## src/rtl/muldiv_iter.sv

```systemverilog
// muldiv_iter: iterative RISC-V M-extension multiply/divide unit.
//
// Radix-2 datapath: one shift-add (multiply) or restoring shift-subtract (divide) step per
// cycle on operand magnitudes, followed by a single sign-fix cycle. Divide-by-zero and
// signed overflow bypass the iteration and complete one cycle after accept.
//
// Ports:
//   clk        clock, rising edge
//   rst        asynchronous active-high reset
//   in_valid   request valid
//   in_ready   unit idle, request accepted when in_valid && in_ready && !kill
//   func3      M-extension op (MUL, MULH, MULHSU, MULHU, DIV, DIVU, REM, REMU)
//   word       RV64 W-form select (ignored when XLEN == 32)
//   rs1, rs2   operands (rs1 = multiplicand / dividend)
//   kill       synchronous abort of the in-flight operation
//   out_valid  result valid
//   out_ready  consumer accepts result
//   rd         result, held stable while out_valid && !out_ready

module muldiv_iter #(
   parameter int unsigned XLEN = 64
) (
   input  logic            clk,
   input  logic            rst,
   input  logic            in_valid,
   output logic            in_ready,
   input  logic [2:0]      func3,
   input  logic            word,
   input  logic [XLEN-1:0] rs1,
   input  logic [XLEN-1:0] rs2,
   input  logic            kill,
   output logic            out_valid,
   input  logic            out_ready,
   output logic [XLEN-1:0] rd
);

   localparam int unsigned IW = $clog2(XLEN);
   localparam int unsigned CW = IW + 1;

   typedef enum logic [1:0] {
      StIdle,
      StCalc,
      StFix,
      StDone
   } state_e;

   state_e              state_q, state_d;
   logic [CW-1:0]       cnt_q, cnt_d;
   logic [XLEN-1:0]     a_q, a_d;       // multiplicand / dividend magnitude
   logic [XLEN-1:0]     b_q, b_d;       // multiplier / divisor magnitude
   logic [XLEN-1:0]     rem_q, rem_d;   // partial remainder
   logic [2*XLEN-1:0]   acc_q, acc_d;   // product, or quotient in the low half
   logic [XLEN-1:0]     rd_q, rd_d;
   logic [2:0]          op_q, op_d;
   logic                word_q, word_d;
   logic                neg_q, neg_d;   // negate product / quotient
   logic                rneg_q, rneg_d; // negate remainder

   function automatic logic [XLEN-1:0] sext32(input logic [31:0] v);
      return XLEN'($signed(v));
   endfunction

   // ---------------------------------------------------------------------------------------
   // Request decode (only meaningful in StIdle)
   // ---------------------------------------------------------------------------------------
   logic            word_eff;
   logic            is_div;
   logic            sg1, sg2;
   logic [XLEN-1:0] ext1, ext2;
   logic            neg1, neg2;
   logic [XLEN-1:0] mag1, mag2;
   logic [XLEN-1:0] min_val;
   logic            div_zero, div_ovf, special;
   logic [XLEN-1:0] sp_raw, sp_res;
   logic            accept;

   always_comb begin
      word_eff = (XLEN == 64) ? word : 1'b0;
      is_div   = func3[2];
      // MULHW/MULHSUW/MULHUW do not exist; in word mode they collapse onto MULW, whose low
      // half is sign-agnostic, so both operands are treated as unsigned.
      if (is_div) begin
         sg1 = ~func3[0];
         sg2 = ~func3[0];
      end else begin
         sg1 = ~word_eff && ((func3[1:0] == 2'b01) || (func3[1:0] == 2'b10));
         sg2 = ~word_eff && (func3[1:0] == 2'b01);
      end

      if (word_eff) begin
         ext1 = sg1 ? sext32(rs1[31:0]) : XLEN'(rs1[31:0]);
         ext2 = sg2 ? sext32(rs2[31:0]) : XLEN'(rs2[31:0]);
      end else begin
         ext1 = rs1;
         ext2 = rs2;
      end

      neg1 = sg1 & ext1[XLEN-1];
      neg2 = sg2 & ext2[XLEN-1];
      mag1 = neg1 ? -ext1 : ext1;
      mag2 = neg2 ? -ext2 : ext2;

      min_val  = word_eff ? sext32(32'h8000_0000) : {1'b1, {(XLEN-1){1'b0}}};
      div_zero = is_div && (ext2 == '0);
      div_ovf  = is_div && sg1 && (ext1 == min_val) && (&ext2);
      special  = div_zero || div_ovf;

      // func3[1] distinguishes REM* from DIV*
      if (div_zero) sp_raw = func3[1] ? ext1 : '1;
      else          sp_raw = func3[1] ? '0 : ext1;
      sp_res = word_eff ? sext32(sp_raw[31:0]) : sp_raw;

      accept = in_valid && (state_q == StIdle) && !kill;
   end

   // ---------------------------------------------------------------------------------------
   // Iteration step
   // ---------------------------------------------------------------------------------------
   logic [IW-1:0]     bit_idx;
   logic [2*XLEN-1:0] prod_step;
   logic [XLEN:0]     r_try, r_sub;
   logic              q_bit;

   always_comb begin
      // Operand bits are consumed MSB-first; the counter doubles as the bit index.
      bit_idx   = IW'(cnt_q - CW'(1));
      prod_step = {acc_q[2*XLEN-2:0], 1'b0} +
                  (b_q[bit_idx] ? {{XLEN{1'b0}}, a_q} : {(2*XLEN){1'b0}});
      r_try     = {rem_q, a_q[bit_idx]};
      r_sub     = r_try - {1'b0, b_q};
      // r_try < 2*divisor, so the subtraction borrows exactly when r_try < divisor
      q_bit     = ~r_sub[XLEN];
   end

   // ---------------------------------------------------------------------------------------
   // Sign fix and result select
   // ---------------------------------------------------------------------------------------
   logic [2*XLEN-1:0] prod_fix;
   logic [XLEN-1:0]   quo_fix, rem_fix, sel_res, fix_res;

   always_comb begin
      prod_fix = neg_q ? -acc_q : acc_q;
      quo_fix  = neg_q ? -acc_q[XLEN-1:0] : acc_q[XLEN-1:0];
      rem_fix  = rneg_q ? -rem_q : rem_q;
      if (op_q[2]) begin
         sel_res = op_q[1] ? rem_fix : quo_fix;
      end else if (word_q || (op_q[1:0] == 2'b00)) begin
         sel_res = prod_fix[XLEN-1:0];
      end else begin
         sel_res = prod_fix[2*XLEN-1:XLEN];
      end
      fix_res = word_q ? sext32(sel_res[31:0]) : sel_res;
   end

   // ---------------------------------------------------------------------------------------
   // Control FSM next state
   // ---------------------------------------------------------------------------------------
   always_comb begin
      state_d = state_q;
      cnt_d   = cnt_q;
      a_d     = a_q;
      b_d     = b_q;
      rem_d   = rem_q;
      acc_d   = acc_q;
      rd_d    = rd_q;
      op_d    = op_q;
      word_d  = word_q;
      neg_d   = neg_q;
      rneg_d  = rneg_q;

      case (state_q)
         StIdle: begin
            if (accept) begin
               op_d   = func3;
               word_d = word_eff;
               neg_d  = neg1 ^ neg2;
               rneg_d = neg1;
               a_d    = mag1;
               b_d    = mag2;
               acc_d  = '0;
               rem_d  = '0;
               if (special) begin
                  rd_d    = sp_res;
                  cnt_d   = '0;
                  state_d = StDone;
               end else begin
                  cnt_d   = word_eff ? CW'(32) : CW'(XLEN);
                  state_d = StCalc;
               end
            end
         end
         StCalc: begin
            if (kill) begin
               state_d = StIdle;
            end else begin
               cnt_d = cnt_q - CW'(1);
               if (op_q[2]) begin
                  rem_d = q_bit ? r_sub[XLEN-1:0] : r_try[XLEN-1:0];
                  acc_d = {acc_q[2*XLEN-2:0], q_bit};
               end else begin
                  acc_d = prod_step;
               end
               if (cnt_q == CW'(1)) state_d = StFix;
            end
         end
         StFix: begin
            if (kill) begin
               state_d = StIdle;
            end else begin
               rd_d    = fix_res;
               state_d = StDone;
            end
         end
         StDone: begin
            // kill wins over a simultaneous out_ready
            if (kill || out_ready) state_d = StIdle;
         end
         default: state_d = StIdle;
      endcase
   end

   always_ff @(posedge clk or posedge rst) begin
      if (rst) begin
         state_q <= StIdle;
         cnt_q   <= '0;
         a_q     <= '0;
         b_q     <= '0;
         rem_q   <= '0;
         acc_q   <= '0;
         rd_q    <= '0;
         op_q    <= '0;
         word_q  <= 1'b0;
         neg_q   <= 1'b0;
         rneg_q  <= 1'b0;
      end else begin
         state_q <= state_d;
         cnt_q   <= cnt_d;
         a_q     <= a_d;
         b_q     <= b_d;
         rem_q   <= rem_d;
         acc_q   <= acc_d;
         rd_q    <= rd_d;
         op_q    <= op_d;
         word_q  <= word_d;
         neg_q   <= neg_d;
         rneg_q  <= rneg_d;
      end
   end

   assign in_ready  = (state_q == StIdle);
   assign out_valid = (state_q == StDone);
   assign rd        = rd_q;

endmodule

```

## config.mk

```make
export PLATFORM = asap7
export DESIGN_NAME = muldiv_iter
export DESIGN_NICKNAME = d
export VERILOG_FILES = /design/src/rtl/muldiv_iter.sv
export SDC_FILE = /design/constraint.sdc
export NUM_CORES = 2
export LEC_CHECK = 0
export BUFFER_PORTS_ARGS = -buffer_cell BUFx2_ASAP7_75t_R
export CELL_PAD_IN_SITES_DETAIL_PLACEMENT = 1
export CELL_PAD_IN_SITES_GLOBAL_PLACEMENT = 1
export CORE_AREA = 1 1 41.8 42
export CORNER = TC
export CTS_CLUSTER_SIZE = 40
export DETAILED_ROUTE_END_ITERATION = 8
export DIE_AREA = 0 0 42.8 43
export PLACE_DENSITY_LB_ADDON = 0.3
export SYNTH_ARGS = -nofsm -noshare
export SYNTH_HDL_FRONTEND = slang
export SYNTH_SLANG_ARGS = --single-unit
```

## constraint.sdc

```tcl
# times in ps, capacitances in fF
create_clock -name clk -period 1280 [get_ports clk]
set_clock_uncertainty 15 [all_clocks]
set_input_delay 64 -clock clk [delete_from_list [all_inputs] [get_ports clk]]
set_output_delay 64 -clock clk [all_outputs]
set_load 3 [all_outputs]
```

# == Word level (Yosys, flattened, before mapping) ==
# Index checks and enable logic that the tools add are counted.
# totals
input_bits,137
regBits,399
word_cells,114
# classes
reduce_logical,24
addsub,8
n_bitwise,6
n_eq_ne,14
n_mux,50
n_lt_le_gt_ge,1
# ops
cell,count
$mux W64,24
$mux W128,4
$neg A64 Y64,4
$pmux W128 S2,1
$pmux W64 S2,2
$add A128 B64 Y128,1
$neg A128 Y128,1
$sub A65 B64 Y65,1
$eq A64 B64 Y1,1
$logic_not A64 Y1,1
$reduce_and A64 Y1,1
$mux W63,1
$mux W7,4
$pmux W7 S2,1
$bmux W1 S6,2
$mux W2,6
$logic_and A1 B1 Y1,8
$pmux W2 S4,1
$reduce_and A4 Y1,2
$eq A7 B1 Y1 const B,1
$lt A6 B7 Y1 const B,1
$sub A7 B1 Y7 const B,1
$eq A2 B2 Y1 const B,3
$ne A2 B1 Y1 const B,3
13 further kinds,28

# == Logic depth before layout (Yosys ltp) ==
# depth
word_depth,13
ltp_mapped,28
mapped_depth_nobuf,24

# == Least setup slack after synthesis ==
# OpenSTA, ideal clock, no wires.
# synth_path
kind,register to register
startpoint,register cnt_q[1]
endpoint,register acc_q[85]
stages_incl_launch_ff,26
setup_slack_ps,340.2
n_path_buf,7
arrival_ps,916.2
required_time_ps,1256.3
setup_ps,8.7
cell_sequence,DFFASRHQNx1 BUFx2 NAND2x1 XNOR2x2 AND4x1 OA31x2 AO221x1 AND3x1 BUFx2 BUFx2 BUFx2 BUFx2 BUFx2 BUFx2 OR2x2 FAx1 OAI21x1 AO21x1 AO21x1 AOI211x1 AO21x1 AO221x1 AO21x1 AO221x1 AND4x1 OR3x1
# synth_between
elab_chain_len,8
# synth_rtl
element,line,source
start: declaration,48,"logic [CW-1:0] cnt_q, cnt_d;"
start signal: assignment,237,cnt_q <= cnt_d;
$sub A7 B1 Y7,n/a,
$bmux W1 S6,128,"(b_q[bit_idx] ? {{XLEN{1'b0}}, a_q} : {(2*XLEN){1'b0}});"
$mux W1 (implied by the code),128,
$mux W64,128,
$add A128 B64 Y128,127,"prod_step = {acc_q[2*XLEN-2:0], 1'b0} +"
$mux W128,197,if (op_q[2]) begin
$mux W128,193,if (kill) begin
$pmux W128 S2,171,case (state_q)
end signal: assignment,229,acc_q <= '0;
end signal: assignment,241,acc_q <= acc_d;
end: declaration,52,"logic [2*XLEN-1:0] acc_q, acc_d;"
# No other way between the ends. The select of a mux whose other input is x is not followed.
# A chain may end at the register's enable or synchronous reset.

# == Worst setup path in the final report ==
# layout_path
startpoint,register cnt_q[1]
endpoint,register rem_q[21]
# layout_between
elab_chain_len,8
# layout_rtl
element,line,source
$sub A7 B1 Y7,n/a,
$bmux W1 S6,129,"r_try = {rem_q, a_q[bit_idx]};"
$mux W1 (implied by the code),129,
$sub A65 B64 Y65,130,"r_sub = r_try - {1'b0, b_q};"
$mux W64,198,rem_d = q_bit ? r_sub[XLEN-1:0] : r_try[XLEN-1:0];
$mux W64,197,
$mux W64,193,
$pmux W64 S2,171,
end signal: assignment,240,rem_q <= rem_d;
end: declaration,51,"logic [XLEN-1:0] rem_q, rem_d;"
# No other way between the ends. The select of a mux whose other input is x is not followed.

==> results_dict.tcl <==
set metrics [dict create \
    violations "max-slew violations" \
    rsz0062_at_grt "false" \
    clockPowerShare_pct 8.9 \
    ys_async_sr_fraction_pct 100.0 \
    pre_cts_ws_ps 235.1 \
    die_w_um 42.80 \
    cts-root-buf "BUFx8" \
    worst_pin_slew_ps 341.1 \
    totalWireLength_um 29500 \
    synth_area_leaders "DFFASRHQNx1, XNOR2x2, AO21x1, BUFx2, AND2x2" \
    ctsLongestPathBuffers 3 \
    final_common_cell "AO21x1" \
    drv_cap 0 \
    p_sw_uw 1951 \
    hold_viol 0 \
    rows 151 \
    die_h_um 43 \
    path_clk_slew_ps 20 \
    swShare_pct 52.37 \
    initial_core_util_pct 44.71 \
    syn_to_final_growth_pct 4.398 \
    cp_max_fo 59 \
    drive_gt1_share_pct 35.23 \
    arrival_ps 1147 \
    worstPathRequired_ps 1354 \
    numCtsBuffers 27 \
    path_class "reg2reg" \
    p_leak_uw 0.6543 \
    num_vias 67540 \
    fillers 11430 \
    hold_class "in2reg" \
    gp_congestion 0.6972 \
    post-cts-setup-buffer-count 0 \
    io_pins 203 \
    io_buffers 202 \
    setup_viol 0 \
    syn_inst 6267 \
    synthFlopType "DFFASRHQNx1" \
    grt_pass1_vias 57600 \
    setup_slack_ps 207.5 \
    hold_path_depth 4 \
    synth_seq_cells 399 \
    fin_util_pct 46.68 \
    viasPerCell 9.724 \
    cts_tree "built" \
    final_cell_mix "AO21x1, XNOR2x2, INVx1" \
    synth_top_cell_by_area "DFFASRHQNx1" \
    synth_top_area_share_pct 20.35 \
    critPathCaptureType "flop" \
    layout_min_cycle_time_ps 1072 \
    grt_util_all_layers_pct 18.17 \
    internal_power_uw 1774 \
    p_seq_share_pct 17.0 \
    syn_area_per_cell_um2 0.1186 \
    fin_setup_tns_ps 0 \
    fin_crit_sh_pct 83.79 \
    drc 0 \
    wire_per_inst_um 4.246 \
    power.density_nw_per_um2 4802 \
    grt_overflow 0 \
    dr.pass1.iters 5 \
    ir_drop_mv 5.126 \
    cts_max_level 1 \
    netlist_area_um2 743.2 \
    cts_sinks 399 \
    fmax_mhz 932.4 \
    insertion_delay_ps 111 \
    drtAntennaViolNets 0 \
    die_area_um2 1840 \
    diodes 0 \
    drt_iter0_markers 2106 \
    outcome "finished, violations left" \
    yosysWarnings 1 \
    cts_resized 0 \
    power_uw 3726 \
    synth_cell_types 48 \
    grt_pass1_wl_um 39930 \
    grt_max_degree 131 \
    ys_seq_area_share_pct 20.35 \
    pwr-share-comb_pct 74.1 \
    core_um2 1662 \
    worstSetupStartpointType "flop" \
    hold_slack_ps 5.069 \
    fin_nets 6686 \
    slew_headroom_pct -6.595 \
    dp_hpwl_um 22840 \
    slew_violations 20 \
    ff2ff_path_depth 25 \
]
[cell type report]
cell class / instances / area (µm²) / area share (%)
multi-input combinational: 4861 / 532.2 / 68.59
sequential: 399 / 151.3 / 19.49
timing repair buffer: 365 / 29.47 / 3.798
inverter: 494 / 21.77 / 2.805
tie: 399 / 17.45 / 2.249
tap: 378 / 11.02 / 1.421
clock buffer: 32 / 9.215 / 1.188
clock inverter: 18 / 3.514 / 0.4528
[power groups by stage]
stage / Sequential (µW) / Combinational (µW) / Clock [µW]
after floorplan: 480 / 2350 / 0
after global placement: 631 / 2640 / 0
after detailed placement: 633 / 2660 / 0
after CTS: 626 / 2680 / 330
after global routing: 637 / 2810 / 341
final: 635 / 2760 / 330
[stage by stage]
stage	cell area (µm²)	instances
floorplan	760.7	6665
global placement	754.6	6792
detailed placement	755.0	6794
CTS	774.9	6943
global route	775.9	6946
finish	775.9	6946
[registers in the layout, summed over array words and instances, names as in the netlist]
| register | cells |
|---|---|
| cnt_q | 7 |
| rem_q | 64 |
| word_q | 1 |
| neg_q | 1 |
| acc_q | 128 |
| rd | 64 |
| b_q | 64 |
| state_q | 2 |
| a_q | 64 |
| rneg_q | 1 |
| op_q | 3 |
[path summary, 6_finish.rpt]
kind                            slack, ps            startpoint                     to
min in group asynchronous              16                   rst  acc_q[27]$_DFFE_PP0P_
max in group asynchronous             965                   rst    a_q[25]$_DFFE_PP0P_
worst min-delay path                    5                rs1[2]     a_q[2]$_DFFE_PP0P_
worst max-delay path                  208  cnt_q[1]$_DFFE_PP0P_  rem_q[21]$_DFFE_PP0P_
worst max register to register        208  cnt_q[1]$_DFFE_PP0P_  rem_q[21]$_DFFE_PP0P_
worst min register to register         41  cnt_q[6]$_DFFE_PP0P_   cnt_q[6]$_DFFE_PP0P_
[critical path, cell delays in order (launching register included)]
cell	delay, ps
DFFASRHQNx1	95
INVx1	77
BUFx3	59
OR3x1	28
AND4x1	33
OA31x2	28
AO22x1	26
OR2x2	22
OAI21x1	21
OR2x2	36
FAx1	32
INVx1	18
MAJx2	31
MAJx2	32
AO21x1	25
AO21x1	30
AO21x1	36
AO21x1	41
AOI211x1	37
NOR2x1	22
AOI211x1	19
XNOR2x2	86
BUFx10	61
AND2x2	46
XNOR2x2	28
AO32x1	23
[layer usage]
metal | GRT usage, % | routed length [µm] | up-vias
M1 | - | - | 22590
M2 | 38.25 | 9141 | 38070
M3 | 36.17 | 13820 | 6158
M4 | 6.760 | 4389 | 680
M5 | 7.762 | 2051 | 30
M6 | 0.1064 | 33 | 10
M7 | 0.3356 | 63 | -
[cells by family after synthesis]
kind of cell / share of synthesized area, %
compound gates: 28.70
xor+xnor: 12.04
fa+ha+maj: 2.633
buf+inv: 8.041
flops: 20.35
other cells: 0.005885
simple gates: 28.23
[synth_stat cells (all sizes together), types with 30 or more instances]
cell         n
OR3        354
NOR2       160
OA211      218
OA31        30
OR4        139
XOR2        65
INV        494
AOI21      147
AO32       163
AO22        56
DFFASRHQN  399
AND5        63
NAND3       68
AND3       266
OA21       247
MAJ        146
OAI21      133
XNOR2      493
AO31        31
NAND2      364
AND4       167
OR2        209
BUF        512
OR5         44
AO21       700
AO221       62
OAI22       38
AND2       405
[what timing repair did]
item,4_1_cts,5_1_grt
setup endpoints to repair,0,0
hold buffers,99,0
endpoints found under the hold margin,105,0
Note: power is estimated with default switching activity, not from simulation.
